### src/rtl/serial_byte_deserializer_if.sv
// Serial-in / parallel-out bus bundle for the bit-order test bus deserializer.
// The master side is the deserializer; the slave side is the bit source plus word consumer.
interface serial_byte_deserializer_if #(
    parameter int WIDTH = 8
);
    localparam int COUNT_W = $clog2(WIDTH + 1);

    logic               bit_in;
    logic               bit_valid;
    logic               frame_start;
    logic [WIDTH-1:0]   out_bus;
    logic               out_valid;
    logic               out_ready;
    logic [COUNT_W-1:0] bit_count;
    logic               overrun;

    modport master (
        input  bit_in,
        input  bit_valid,
        input  frame_start,
        input  out_ready,
        output out_bus,
        output out_valid,
        output bit_count,
        output overrun
    );

    modport slave (
        output bit_in,
        output bit_valid,
        output frame_start,
        output out_ready,
        input  out_bus,
        input  out_valid,
        input  bit_count,
        input  overrun
    );
endinterface

### src/rtl/serial_byte_deserializer.sv
// Collects a serial bit stream into WIDTH-bit words (MSB- or LSB-first) and offers each
// word through a single holding register with a valid/ready handshake.
module serial_byte_deserializer #(
    parameter int WIDTH     = 8,
    parameter bit MSB_FIRST = 1'b1
) (
    input  logic                        clk,
    input  logic                        rst_n,
    serial_byte_deserializer_if.master  bus
);
    localparam int                 COUNT_W  = $clog2(WIDTH + 1);
    localparam logic [COUNT_W-1:0] LAST_BIT = COUNT_W'(WIDTH - 1);

    typedef enum logic {
        EMPTY,
        FULL
    } hold_state_t;

    logic [WIDTH-1:0]   shift_q;
    logic [WIDTH-1:0]   shift_next;
    logic [WIDTH-1:0]   first_shift;
    logic [COUNT_W-1:0] count_q;
    logic [WIDTH-1:0]   hold_q;
    hold_state_t        hold_state;
    logic               overrun_q;
    logic               word_done;
    logic               accept_word;

    // first_shift is the register image after frame_start when a bit arrives on the same edge.
    generate
        if (MSB_FIRST) begin : g_msb_first
            assign shift_next  = {shift_q[WIDTH-2:0], bus.bit_in};
            assign first_shift = {{(WIDTH-1){1'b0}}, bus.bit_in};
        end else begin : g_lsb_first
            assign shift_next  = {bus.bit_in, shift_q[WIDTH-1:1]};
            assign first_shift = {bus.bit_in, {(WIDTH-1){1'b0}}};
        end
    endgenerate

    // frame_start wins over completion, so a word never completes on a realignment edge.
    assign word_done   = bus.bit_valid && !bus.frame_start && (count_q == LAST_BIT);
    assign accept_word = word_done && ((hold_state == EMPTY) || bus.out_ready);

    // NOTE: every register here uses non-blocking assignment so all state updates
    // from the same edge see pre-edge values, which back-to-back completion relies on.
    always_ff @(posedge clk or negedge rst_n) begin
        if (!rst_n) begin
            // NOTE: the holding register is a plain flop bank, not memory, so it is cleared
            // with everything else and out_bus reads 0 straight out of reset.
            shift_q    <= '0;
            count_q    <= '0;
            hold_q     <= '0;
            hold_state <= EMPTY;
            overrun_q  <= 1'b0;
        end else begin
            if (bus.frame_start) begin
                count_q   <= bus.bit_valid ? COUNT_W'(1) : '0;
                shift_q   <= bus.bit_valid ? first_shift : '0;
                overrun_q <= 1'b0;
            end else if (bus.bit_valid) begin
                if (count_q == LAST_BIT) begin
                    count_q <= '0;
                    shift_q <= '0;
                end else begin
                    count_q <= count_q + COUNT_W'(1);
                    shift_q <= shift_next;
                end
            end

            if (word_done) begin
                if (accept_word) begin
                    hold_q     <= shift_next;
                    hold_state <= FULL;
                end else begin
                    overrun_q  <= 1'b1;
                end
            end else if ((hold_state == FULL) && bus.out_ready) begin
                hold_state <= EMPTY;
            end
        end
    end

    assign bus.out_bus   = hold_q;
    assign bus.out_valid = (hold_state == FULL);
    assign bus.bit_count = count_q;
    assign bus.overrun   = overrun_q;
endmodule

### src/flat_wrapper.sv
// flat-port wrapper written by rule: the top's interface ports become plain ports
module serial_byte_deserializer_flat 
#(
    parameter int WIDTH     = 8,
    parameter bit MSB_FIRST = 1'b1
)
  (clk, rst_n, bus_bit_in, bus_bit_valid, bus_frame_start, bus_out_ready, bus_out_bus, bus_out_valid, bus_bit_count, bus_overrun);
  serial_byte_deserializer_if #(.WIDTH(WIDTH)) bus_i ();
  input  logic clk;
  input  logic rst_n;
  input wire logic [$bits(bus_i.bit_in)-1:0] bus_bit_in;
  input wire logic [$bits(bus_i.bit_valid)-1:0] bus_bit_valid;
  input wire logic [$bits(bus_i.frame_start)-1:0] bus_frame_start;
  input wire logic [$bits(bus_i.out_ready)-1:0] bus_out_ready;
  output wire logic [$bits(bus_i.out_bus)-1:0] bus_out_bus;
  output wire logic [$bits(bus_i.out_valid)-1:0] bus_out_valid;
  output wire logic [$bits(bus_i.bit_count)-1:0] bus_bit_count;
  output wire logic [$bits(bus_i.overrun)-1:0] bus_overrun;
  assign bus_i.bit_in = bus_bit_in;
  assign bus_i.bit_valid = bus_bit_valid;
  assign bus_i.frame_start = bus_frame_start;
  assign bus_i.out_ready = bus_out_ready;
  assign bus_out_bus = bus_i.out_bus;
  assign bus_out_valid = bus_i.out_valid;
  assign bus_bit_count = bus_i.bit_count;
  assign bus_overrun = bus_i.overrun;
  serial_byte_deserializer #(.WIDTH(WIDTH), .MSB_FIRST(MSB_FIRST)) u_core (.clk(clk), .rst_n(rst_n), .bus(bus_i));
endmodule
### config.mk
export PLATFORM = ihp-sg13g2
export DESIGN_NAME = serial_byte_deserializer_flat
export DESIGN_NICKNAME = d
export VERILOG_FILES = /design/src/rtl/serial_byte_deserializer_if.sv /design/src/rtl/serial_byte_deserializer.sv /design/src/flat_wrapper.sv
export SDC_FILE = /design/constraint.sdc
export NUM_CORES = 1
export LEC_CHECK = 0
export BUFFER_PORTS_ARGS = -buffer_cell sg13g2_buf_2
export CAP_MARGIN = 20
export CORE_AREA = 25 25 88 91
export DETAILED_ROUTE_END_ITERATION = 10
export DIE_AREA = 0 0 113 116
export HOLD_SLACK_MARGIN = 0.1
export PLACE_DENSITY = 0.78
export SETUP_SLACK_MARGIN = 0.3
export SYNTH_ARGS = -nofsm -noshare
export SYNTH_HDL_FRONTEND = slang
export SYNTH_SLANG_ARGS = --single-unit
export TNS_END_PERCENT = 100
### constraint.sdc
create_clock -name clk -period 1.25 [get_ports clk]
set_clock_uncertainty 0.05 [all_clocks]
set_input_delay 0.1875 -clock clk [delete_from_list [all_inputs] [get_ports clk]]
set_output_delay 0.1875 -clock clk [all_outputs]
set_load 0.05 [all_outputs]
# Word-level counts from Yosys, hierarchy flattened
# Index checks and enable logic that the tools add are counted.
# totals
register_bits	21
out_inout_bits	14
wordCells	33
in_bits	6
# classes
n_bitwise	1
add_sub_neg	1
n_reduce_logical	10
n_mux	14
n_eq_ne	2
# op_table
op	n
$mux W7	3
$mux W4	3
$mux W1	8
$add A4 B1 Y4 const B	1
$eq A4 B3 Y1 const B	1
$logic_and A1 B1 Y1	4
$reduce_and A2 Y1	2
$reduce_bool A2 Y1	2
$ne A2 B2 Y1 const B	1
$logic_not A1 Y1	1
$logic_or A1 B1 Y1	1
$not A1 Y1	1

# Logic depth before layout (Yosys ltp)
# Gate-level depths: netlist (run 1).
# logic_depth
ltp_word	6
depth_mapped	4
depth_no_buf	3

# Least setup slack after synthesis (run 1)
# OpenSTA, ideal clock, no wires.
# synth_path
kind	flip-flop to flip-flop
start	register u_core.count_q[0], in the netlist u_core.bus.bit_count[0]
end	register u_core.hold_q[0], in the netlist u_core.bus.out_bus[0]
arrival_time_ns	1.180
stages_incl_launch_ff	4
setup_time_ns	0.123
n_path_buf	0
synth_period_minus_slack_ns	1.353
t_required_ns	1.077
path_slack_ns	-0.103
path_cell_list	dfrbpq_1 nand3_1 nor4_2 mux2_1
# synth_via
elab_chain_len	4
# synth_lines
element	line_no	text
start, declared	serial_byte_deserializer.sv:22	logic [COUNT_W-1:0] count_q;
start signal, assigned	serial_byte_deserializer.sv:57	count_q <= bus.bit_valid ? COUNT_W'(1) : '0;
start signal, assigned	serial_byte_deserializer.sv:65	count_q <= count_q + COUNT_W'(1);
$eq A4 B3 Y1 (*)	serial_byte_deserializer.sv:41	assign word_done = bus.bit_valid && !bus.frame_start && (count_q == LAST_BIT);
$logic_and A1 B1 Y1 (*)	serial_byte_deserializer.sv:41	
$logic_and A1 B1 Y1	serial_byte_deserializer.sv:42	assign accept_word = word_done && ((hold_state == EMPTY) || bus.out_ready);
$reduce_and A2 Y1 (no line) (*)	--	
end signal, assigned	serial_byte_deserializer.sv:72	hold_q <= shift_next;
end, declared	serial_byte_deserializer.sv:23	logic [WIDTH-1:0] hold_q;
# Every way passes the cells marked *; elsewhere a longest branch is shown, timed or not.
# A chain may end at the register's enable or synchronous reset.

# Worst setup path after layout (run 1)
# layout_path
start	register u_core.count_q[1], in the netlist u_core.bus.bit_count[1]
end	register u_core.hold_q[6], in the netlist u_core.bus.out_bus[6]
# Same word-level chain as after synthesis.

==> run_results.csv, run 1 <==
group,metric,value,unit
final_layout,area.growth.synth_to_final,23.1,%
worst_setup_path,critical_path.reg2reg.endpoint,"u_core.bus.out_bus[6]$_DFFE_PN0P_",
status,run_status,"complete, no violations",
logic_synthesis,cell_area_after_synthesis,0.00166,mm²
placement,placement.io_buffers,19,
grt,grt_max_degree,9,
floorplanning,chipWidth,113,µm
sta,max_fanout_violation_count,0,
sta,final.setup.tns,0,ns
drt,wl_per_cell,24.8,µm
clock_network,insertion_delay,0.19,ns
worst_setup_path,critPathLaunchType,"flip-flop",
floorplanning,placeableCoreArea,0.00401,mm²
logic_synthesis,synth.distinct_cells,20,
sta,report.final.setup_viol,0,
power,worst_ir_drop_vdd,4.27,mV
floorplanning,die_y,116,µm
grt,global_route.overflow_total,0,
final_layout,antenna-diode-count,0,
run,drv_cap,0,
sta,timing.fmax,1060,MHz
sta,setup_repair_after_global_routing_missed_its_margin,"true",
grt,first_global_vias,703,
floorplanning,start_util,41.3,%
grt,wire_length_of_the_first_global_routing_pass,4800,µm
floorplanning,top_level_ports,20,
clock_network,tritoncts,"done",
min_path,min_from,"bus_bit_in",
logic_synthesis,synth_fp_nets,86,
worst_setup_path,r2r_setup_slack,0.31,ns
min_path,holdCritPathClass,"input port to flip-flop",
logic_synthesis,ys_ff_latch,21,
drt,finalWirelength,2930,µm
logic_synthesis,postSynthAreaPerCell,20.7,µm²
sta,drv_slew,0,
sta,final.setup.worst_slack,0.311,ns
sta,hold_viol_final,0,
min_path,worstHoldPathCells,3,
clock_network,clock-sinks,21,
sta,finalCritPeriodShare,75.2,%
grt,number_of_antenna_violations_at_the_first_check_in_global_routing,0,
drt,via_count,677,
floorplanning,design.die.area,0.0131,mm²
floorplanning,well_tap_count,0,
placement,dp_hpwl,2180,µm
sta,timing.max_slew.rel_slack,91.2,%
drt,drt-metal2-wl,1540,µm
final_layout,drive_above_1_share,28.8,%
placement,worst_setup_slack_after_placement,0.162,ns
clock_network,cts_max_level,2,
placement,gp_congestion,0.505,
drt,wl_metal3,1340,µm
power,power_leakage,132,nW
sta,worstMarginPinSlew,0.220,ns
drt,metal4_wirelength,55,µm
worst_setup_path,startpoint_of_the_worst_slack_reg_to_reg_timing_path,"u_core.bus.bit_count[1]$_DFFE_PN0P_",
clock_network,clk_pin_slew_worst_paths,0.06,ns
logic_synthesis,synth_seq_area_share,62.1,%
drt,drt_drc_violations_left,0,
logic_synthesis,ys_warn_count,1,
final_layout,filler_cell_count,236,
worst_setup_path,cp.required,1.28,ns
drt,drt-initial-drc-count,32,
final_layout,final_nets,123,
drt,detailedRoute.firstPassIterationCount,4,
worst_setup_path,endpoint_kind,"flip-flop",
worst_setup_path,crit_type,"flip-flop to flip-flop",
sta,hold_slack,0.133,ns
min_path,hold_end,"u_core.shift_q[0]$_DFFE_PN0P_",
clock_network,cts_inserted_buffers,5,
worst_setup_path,timing.reg2reg.worst_path_depth,4,
clock_network,cts_max_path_buffers,2,
grt,globalRouteTotalUtil,3.43,%
worst_setup_path,cp_max_fo,8,
drt,via_per_inst,5.74,
logic_synthesis,synthesis.instances,80,
worst_setup_path,timing.critical_path.arrival,0.97,ns
power,total_power,0.00128,W
worst_setup_path,crit_start,"u_core.bus.bit_count[1]$_DFFE_PN0P_",
floorplanning,row_count,17,
power,p_per_cell_area,626,mW/mm²
sta,fin_crit,0.939,ns
final_layout,util_after_layout,50.9,%
clock_network,clockRootBuffer,"buf_2",
drt,route.antenna.remaining_nets,0,
==> state kept, by name, indices dropped and copies added (netlist names) <==
name,count
u_core.bus.out_bus,8
u_core.bus.out_valid,1
u_core.bus.bit_count,4
u_core.shift_q,7
u_core.bus.overrun,1
==> report_power, final <==
part	internal (W)	switching, W
registers	0.000928	0.00000680
clock network	0.0000870	0.000137
logic	0.0000477	0.0000712
==> what timing repair did <==
action,CTS,global route
hold endpoints to repair,1,0
resized for setup,2,9
setup endpoints to repair,8,17
pin swaps,2,1
hold buffers,1,0
cloned,0,0
setup buffers,5,0
==> cell families after synthesis <==
family	after synthesis	synth area share, %
flops	21	62.1
simple gates	28	15.1
buf+inv	5	2.96
mux	8	8.76
xor+xnor	3	2.63
compound gates	15	8.43
==> how the worst max path moves through the flow <==
stage	to	slack (ns)	depth (start not counted)
finish	u_core.bus.out_bus[6]$_DFFE_PN0P_	0.31	4
global route	u_core.bus.out_bus[7]$_DFFE_PN0P_	0.25	4
CTS	u_core.bus.out_bus[6]$_DFFE_PN0P_	0.30	4
detailed placement	u_core.bus.out_bus[0]$_DFFE_PN0P_	0.16	5
global placement	u_core.bus.out_bus[3]$_DFFE_PN0P_	0.19	5
floorplan	u_core.bus.out_bus[0]$_DFFE_PN0P_	0.004	3
==> critical path, stage by stage (launching register included) <==
cell	delay [ns]
dfrbpq_2	0.20
nand3_1	0.12
nor4_2	0.18
buf_8	0.13
mux2_1	0.16
==> metal layers <==
layer / GRT usage, % / part of all wire (%) / vias to the layer above
Metal4: 0 / 1.9 / 0
Metal2: 8.23 / 52 / 304
Metal5: 0 / 0 / -
Metal3: 5.71 / 46 / 13
Metal1: - / - / 360
==> Yosys cell counts <==
library cell	count	area share (%)
buf_8	1	1.4
nor2_1	2	0.88
inv_1	2	0.66
nor2b_1	3	1.6
nand2_1	9	3.9
nand3_1	1	0.55
and2_1	6	3.3
nand3b_1	1	0.77
a21oi_1	7	3.8
or2_1	1	0.55
o21ai_1	7	3.8
nor3_1	2	1.1
nand2b_1	2	1.1
xor2_1	2	1.8
a21o_1	1	0.77
buf_1	2	0.88
nor4_2	1	1.3
xnor2_1	1	0.88
mux2_1	8	8.8
dfrbpq_1	21	62
==> area by class of cell <==
| cell class | count | area, µm² | area share, % |
|---|---|---|---|
| clock buffer | 5 | 45.4 | 2.22 |
| clock inverter | 3 | 16.3 | 0.801 |
| inverter | 2 | 10.9 | 0.534 |
| multi-input combinational | 54 | 595 | 29.2 |
| sequential | 21 | 1040 | 50.8 |
| timing repair buffer | 33 | 336 | 16.5 |
==> per-stage QoR <==
step | instance area [µm²] | cells
2_1_floorplan | 1660 | 80
3_3_place_gp | 1860 | 104
3_5_place_dp | 1860 | 104
4_1_cts | 1990 | 118
5_1_grt | 2040 | 118
6_report | 2040 | 118
==> cell usage in the layout (no fill, tap or decap) <==
| cell type | Yosys | final |
|---|---|---|
| buf_1 | 2 | 11 |
| xor2_1 | 2 | 2 |
| buf_2 | 0 | 22 |
| nor3_2 | 0 | 1 |
| and2_1 | 6 | 6 |
| nor2_1 | 2 | 2 |
| a21oi_1 | 7 | 7 |
| nand3b_1 | 1 | 1 |
| nand2_1 | 9 | 8 |
| buf_8 | 1 | 3 |
| nand2b_2 | 0 | 1 |
| nor3_1 | 2 | 1 |
| dfrbpq_2 | 0 | 4 |
| buf_4 | 0 | 1 |
| nand2_2 | 0 | 1 |
| mux2_1 | 8 | 8 |
| or2_1 | 1 | 1 |
| dlygate4sd3_1 | 0 | 1 |
| xnor2_1 | 1 | 1 |
| nor2b_1 | 3 | 3 |
| dfrbpq_1 | 21 | 17 |
| a21o_1 | 1 | 1 |
| nand3_1 | 1 | 1 |
| nor4_2 | 1 | 1 |
| inv_1 | 2 | 5 |
| nand2b_1 | 2 | 1 |
| o21ai_1 | 7 | 7 |
Power figures use the tool's default switching activity.
==> run 2: changes to the inputs <==
==> constraint.sdc (replaced) <==
create_clock -name clk -period 0.8 [get_ports clk]
set_clock_uncertainty 0.05 [all_clocks]
set_input_delay 0.12 -clock clk [delete_from_list [all_inputs] [get_ports clk]]
set_output_delay 0.12 -clock clk [all_outputs]
set_load 0.05 [all_outputs]
==> run 2 against run 1 <==
Effect of this change: the run now ends with negative setup slack unresolved; cell count up 15%; global-route usage up 0.18 points; via count up 8.6%; total power up 64%; count of clock-buffer cells in the layout unchanged; cell area up 22%; flip-flop and latch count unchanged; clock power up 61%; first-iteration DRC count up 84%; fmax down 1.7%; non-clock buffer count up 18.
==> run_results.csv, run 2 (synthesis gave the netlist of run 1 again) <==
group,metric,value,unit
status,run_status,"complete, but fails checks",
status,violations_in_the_final_reports,"negative setup slack",
clock_network,cts_max_path_buffers,2,
min_path,min_from,"bus_bit_in",
sta,fin_crit,0.956,ns
drt,via_per_inst,5.40,
power,power_frac_seq,70.1,%
final_layout,drive_above_1_share,41.2,%
clock_network,clockRootBuffer,"buf_2",
drt,route.antenna.remaining_nets,0,
drt,via_count,735,
power,cell_internal_pwr,0.00172,W
sta,report.final.setup_viol,19,
floorplanning,row_count,17,
worst_setup_path,crit_path_max_incr_delay,0.20,ns
floorplanning,well_tap_count,0,
sta,final.setup.worst_slack,-0.156,ns
grt,wire_length_of_the_first_global_routing_pass,5000,µm
worst_setup_path,startpoint_of_the_worst_slack_reg_to_reg_timing_path,"u_core.bus.bit_count[1]$_DFFE_PN0P_",
final_layout,area.growth.synth_to_final,50.2,%
worst_setup_path,critPathSlowestCell,"dfrbpq_2",
worst_setup_path,crit_path_cells,"nand3_1, nor4_2, buf_2, mux2_1",
placement,postPlaceCellArea,0.00197,mm²
final_layout,design_area,0.00249,mm²
min_path,worstHoldPathCells,3,
placement,gp_congestion,0.491,
power,power_leakage,122,nW
power,switching_share,17.4,%
drt,wl_metal3,1410,µm
grt,grt_max_degree,9,
sta,final.setup.tns,-1.46,ns
sta,finalCritPeriodShare,120,%
grt,number_of_antenna_violations_at_the_first_check_in_global_routing,0,
worst_setup_path,critical_path.reg2reg.endpoint,"u_core.bus.out_bus[1]$_DFFE_PN0P_",
floorplanning,top_level_ports,20,
final_layout,largest_reg_flops,8,
power,power_frac_clock,17.3,%
drt,metal4_wirelength,27,µm
worst_setup_path,timing.reg2reg.worst_path_depth,4,
grt,global_route.overflow_total,0,
worst_setup_path,crit_type,"flip-flop to flip-flop",
floorplanning,chipWidth,113,µm
placement,dp_hpwl,2180,µm
drt,finalWirelength,3040,µm
sta,hold_viol_final,0,
drt,drt-metal2-wl,1600,µm
final_layout,final_nets,141,
grt,globalRouteTotalUtil,3.61,%
power,p_per_cell_area,840,mW/mm²
clock_network,insertion_delay,0.20,ns
power,combinational_share_of_power,12.7,%
sta,max_fanout_violation_count,0,
final_layout,layout.cells.most_common_list,"18 x buf_1, 17 x buf_2, 17 x buf_8, 12 x dfrbpq_2, 9 x dfrbpq_1",
drt,drt-initial-drc-count,59,
clock_network,cts_inserted_buffers,5,
clock_network,clock-sinks,21,
sta,setup_repair_after_global_routing_missed_its_margin,"true",
run,drv_cap,0,
floorplanning,design.die.area,0.0131,mm²
sta,drv_slew,0,
drt,detailedRoute.firstPassIterationCount,4,
grt,first_global_vias,740,
clock_network,clk_pin_slew_worst_paths,0.07,ns
min_path,hold_end,"u_core.shift_q[0]$_DFFE_PN0P_",
clock_network,cts_max_level,2,
floorplanning,placeableCoreArea,0.00401,mm²
min_path,holdCritPathClass,"input port to flip-flop",
sta,timing.max_slew.rel_slack,95.3,%
worst_setup_path,timing.critical_path.max_delay_family,"simple AND/OR/NAND/NOR gates",
sta,timing.fmax,1050,MHz
floorplanning,start_util,41.3,%
clock_network,tritoncts,"done",
drt,drt_drc_violations_left,0,
final_layout,final_common_cell,"buf_1",
final_layout,util_after_layout,62.0,%
worst_setup_path,cp_max_fo,4,
sta,hold_slack,0.0504,ns
drt,wl_per_cell,22.3,µm
worst_setup_path,endpoint_kind,"flip-flop",
worst_setup_path,r2r_setup_slack,-0.16,ns
worst_setup_path,critPathBufInv,1,
power,worst_ir_drop_vdd,7.32,mV
final_layout,antenna-diode-count,0,
power,power_switching,0.000364,W
floorplanning,die_y,116,µm
worst_setup_path,critPathLaunchType,"flip-flop",
worst_setup_path,timing.critical_path.arrival,1.00,ns
placement,worst_setup_slack_after_placement,-0.152,ns
sta,worstMarginPinSlew,0.119,ns
worst_setup_path,cp.required,0.85,ns
placement,placement.io_buffers,19,
-- run 2: cell count changes in the layout (fill, tap and decap cells not counted), sizes merged --
cell,delta
buf,+19
dlygate4sd3,-1
-- run 2: worst min-delay path: cells and delay by family --
family          cells  cell delay, ns
buf+inv             1            0.06
compound gates      1            0.06
simple gates        1            0.03
-- run 2: final cells by class --
| type | instances | area, µm² |
|---|---|---|
| clock inverter | 3 | 16.3 |
| multi-input combinational | 54 | 604 |
| inverter | 2 | 10.9 |
| timing repair buffer | 51 | 760 |
| clock buffer | 5 | 45.4 |
| sequential | 21 | 1050 |
| fill | 191 | 1520 |
-- run 2: worst max-delay path by stage --
stage / start / endpoint / slack, ns / cells after the start
finish: u_core.bus.bit_count[1]$_DFFE_PN0P_ / u_core.bus.out_bus[1]$_DFFE_PN0P_ / -0.16 / 4
global route: u_core.bus.bit_count[1]$_DFFE_PN0P_ / u_core.bus.out_bus[1]$_DFFE_PN0P_ / -0.24 / 4
CTS: u_core.bus.bit_count[1]$_DFFE_PN0P_ / u_core.bus.out_bus[1]$_DFFE_PN0P_ / -0.16 / 4
detailed placement: bus_bit_valid / u_core.bus.out_bus[0]$_DFFE_PN0P_ / -0.15 / 5
global placement: bus_bit_valid / u_core.bus.out_bus[1]$_DFFE_PN0P_ / -0.15 / 5
floorplan: u_core.bus.bit_count[0]$_DFFE_PN0P_ / u_core.bus.out_bus[0]$_DFFE_PN0P_ / -0.45 / 3
-- run 2: power groups by stage --
stage               registers [W]  clock network [W]   logic, W
floorplan                 0.00153                  0  0.0000532
global placement          0.00148                  0   0.000166
detailed placement        0.00148                  0   0.000171
CTS                       0.00146           0.000373   0.000241
global route              0.00146           0.000410   0.000282
finish                    0.00146           0.000360   0.000265
-- run 2: layer usage --
metal / GRT usage (%) / up-vias / share of wire, %
Metal1: - / 400 / -
Metal3: 5.74 / 9 / 46
Metal2: 9.00 / 326 / 53
Metal5: 0 / - / 0
Metal4: 0 / 0 / 0.89
-- run 2: repair_timing --
action / CTS / global route
pin swaps: 5 / 9
endpoints found under the hold margin: 7 / 7
setup endpoints to repair: 35 / 35
gates resized for setup: 47 / 7
setup buffers: 8 / 4
-- run 2: stage by stage --
step           std cells  total power (W)
6_report             136          0.00209
5_1_grt              136          0.00215
4_1_cts              132          0.00208
3_5_place_dp         116          0.00166
3_3_place_gp         116          0.00165
2_1_floorplan         80          0.00158
==> run 3: changes to the inputs <==
--- a/config.mk
+++ b/config.mk
@@ -7,11 +7,11 @@
 export LEC_CHECK = 0
 export BUFFER_PORTS_ARGS = -buffer_cell sg13g2_buf_2
 export CAP_MARGIN = 20
-export CORE_AREA = 25 25 88 91
+export CORE_MARGIN = 25
+export CORE_UTILIZATION = 35
 export DETAILED_ROUTE_END_ITERATION = 10
-export DIE_AREA = 0 0 113 116
 export HOLD_SLACK_MARGIN = 0.1
-export PLACE_DENSITY = 0.78
+export PLACE_DENSITY = 0.68
 export SETUP_SLACK_MARGIN = 0.3
 export SYNTH_ARGS = -nofsm -noshare
 export SYNTH_HDL_FRONTEND = slang
==> run 3 against run 2 <==
Effect of this change: the run still ends with negative setup slack unresolved; critical path depth stayed put; global-route usage hardly changed; fmax is 4.5% lower; routed wire length is 11% higher; clock power is 3% higher; sequential power hardly changed; non-clock buffer count stayed put; cell area is 0.80% higher; combinational power is 3% higher; worst hold slack worse by 0.0015 ns; core utilization is 4.8 points lower; die area is 7.7% higher; critical path type unchanged.
==> run_results.csv, run 3 (synthesis gave the netlist of run 1 again) <==
group,metric,value,unit
sta,finalCritPeriodShare,125,%
floorplanning,top_level_ports,20,
worst_setup_path,critPathLaunchType,"flip-flop",
final_layout,design_area,0.00251,mm²
power,total_power,0.00211,W
sta,max_fanout_violation_count,0,
placement,postPlaceCellArea,0.00196,mm²
sta,final.setup.tns,-2.17,ns
final_layout,antenna-diode-count,0,
clock_network,clockRootBuffer,"buf_2",
drt,wl_metal3,1260,µm
final_layout,multi_input_area,610,µm²
drt,route.antenna.remaining_nets,0,
sta,report.final.setup_viol,20,
final_layout,util_after_layout,57.2,%
clock_network,tritoncts,"done",
drt,detailedRoute.firstPassIterationCount,4,
clock_network,cts_max_path_buffers,2,
final_layout,sequential_cell_area,0.00105,mm²
worst_setup_path,timing.reg2reg.worst_path_depth,4,
placement,dp_hpwl,2470,µm
clock_network,clock-sinks,21,
floorplanning,chipWidth,119,µm
floorplanning,placeableCoreArea,0.00438,mm²
min_path,hold_end,"u_core.shift_q[0]$_DFFE_PN0P_",
sta,hold_viol_final,0,
floorplanning,row_count,17,
clock_network,cts_inserted_buffers,5,
drt,via_count,727,
clock_network,insertion_delay,0.20,ns
sta,final.setup.worst_slack,-0.201,ns
floorplanning,design.die.area,0.0141,mm²
placement,worst_setup_slack_after_placement,-0.191,ns
final_layout,filler_cell_count,228,
worst_setup_path,startpoint_of_the_worst_slack_reg_to_reg_timing_path,"u_core.bus.bit_count[0]$_DFFE_PN0P_",
worst_setup_path,critical_path.reg2reg.endpoint,"u_core.bus.out_bus[6]$_DFFE_PN0P_",
status,violations_in_the_final_reports,"negative setup slack",
grt,grt_max_degree,9,
min_path,holdCritPathClass,"input port to flip-flop",
grt,number_of_antenna_violations_at_the_first_check_in_global_routing,0,
final_layout,area.growth.synth_to_final,51.4,%
sta,setup_repair_after_global_routing_missed_its_margin,"true",
grt,first_global_vias,775,
power,power_switching,0.000375,W
power,worst_ir_drop_vdd,5.42,mV
sta,timing.fmax,999,MHz
final_layout,drive_above_1_share,40.4,%
final_layout,final_common_cell,"buf_1",
power,p_per_cell_area,840,mW/mm²
clock_network,clk_pin_slew_worst_paths,0.08,ns
power,power_frac_clock,17.6,%
grt,globalRouteTotalUtil,3.62,%
final_layout,layout.cells.most_common_list,"22 x buf_1, 19 x buf_8, 13 x buf_2, 13 x dfrbpq_2",
sta,drv_slew,0,
min_path,min_from,"bus_bit_in",
sta,timing.max_slew.rel_slack,92.8,%
worst_setup_path,cp_max_fo,8,
power,switching_share,17.8,%
final_layout,final_nets,141,
drt,via_per_inst,5.35,
floorplanning,die_y,119,µm
grt,wire_length_of_the_first_global_routing_pass,5440,µm
run,drv_cap,0,
drt,drt-metal2-wl,2010,µm
power,cell_internal_pwr,0.00173,W
drt,finalWirelength,3370,µm
final_layout,largest_reg_flops,8,
sta,fin_crit,1.00,ns
power,combinational_share_of_power,13.0,%
grt,global_route.overflow_total,0,
worst_setup_path,r2r_setup_slack,-0.20,ns
drt,metal4_wirelength,95,µm
placement,placement.io_buffers,19,
placement,gp_congestion,0.482,
worst_setup_path,timing.critical_path.arrival,1.03,ns
worst_setup_path,crit_type,"flip-flop to flip-flop",
clock_network,cts_max_level,2,
worst_setup_path,cp.required,0.83,ns
drt,drt-initial-drc-count,64,
drt,drt_drc_violations_left,0,
power,power_leakage,141,nW
drt,wl_per_cell,24.8,µm
worst_setup_path,endpoint_kind,"flip-flop",
floorplanning,start_util,37.8,%
status,run_status,"complete, but fails checks",
min_path,worstHoldPathCells,3,
power,power_frac_seq,69.4,%
sta,worstMarginPinSlew,0.180,ns
floorplanning,well_tap_count,0,
## run 3: cell types whose count changed in the layout (fill, tap and decap cells not counted), moves of 2 or more
cell	delta
buf_4	-2
buf_8	+2
buf_1	+4
buf_2	-4
## run 3: final cells by class
class | count | share of cell area, %
clock buffers | 5 | 1.81
flip-flops and latches | 21 | 42.0
clock inverters | 3 | 0.651
inverters | 2 | 0.507
multi-input cells | 54 | 24.3
repair buffers | 51 | 30.8
## run 3: how the worst max path moves through the flow
stage / startpoint / end / slack (ns) / cells after the start
global route: u_core.bus.bit_count[0]$_DFFE_PN0P_ / u_core.bus.out_bus[6]$_DFFE_PN0P_ / -0.23 / 4
floorplan: u_core.bus.bit_count[0]$_DFFE_PN0P_ / u_core.bus.out_bus[0]$_DFFE_PN0P_ / -0.45 / 3
finish: u_core.bus.bit_count[0]$_DFFE_PN0P_ / u_core.bus.out_bus[6]$_DFFE_PN0P_ / -0.20 / 4
CTS: u_core.bus.bit_count[0]$_DFFE_PN0P_ / u_core.bus.out_bus[2]$_DFFE_PN0P_ / -0.19 / 4
global placement: bus_bit_valid / u_core.bus.out_bus[0]$_DFFE_PN0P_ / -0.13 / 5
detailed placement: bus_bit_valid / u_core.bus.out_bus[1]$_DFFE_PN0P_ / -0.19 / 5
## run 3: worst max-delay path: stages, from the launching register on
cell and delay [ns]:
dfrbpq_2 0.20, nand3_1 0.14, nor4_2 0.20, buf_8 0.13, mux2_1 0.15
## run 3: per-stage QoR
stage / cells / hold slack (ns)
global placement: 115 / 0.248
floorplan: 80 / 0.167
finish: 136 / 0.0489
global route: 136 / 0.0355
CTS: 133 / 0.0435
detailed placement: 115 / 0.253
## run 3: repair_timing
action,4_1_cts,5_1_grt
pin swaps,5,7
gates resized for setup,52,8
gates cloned,0,0
setup endpoints to repair,35,35
endpoints found under the hold margin,5,5
setup buffers,10,3
## run 3: power by group through the flow
stage | clock network [W] | registers, W | logic (W)
6_report | 0.000371 | 0.00146 | 0.000274
5_1_grt | 0.000433 | 0.00146 | 0.000293
4_1_cts | 0.000381 | 0.00146 | 0.000257
3_5_place_dp | 0 | 0.00148 | 0.000167
3_3_place_gp | 0 | 0.00148 | 0.000162
2_1_floorplan | 0 | 0.00153 | 0.0000532
## run 3: metal layers
metal	vias up	GRT usage [%]	part of all wire, %
Metal5	-	0	0
Metal4	0	0	2.8
Metal3	15	5.00	37
Metal2	318	10.1	60
Metal1	394	-	-
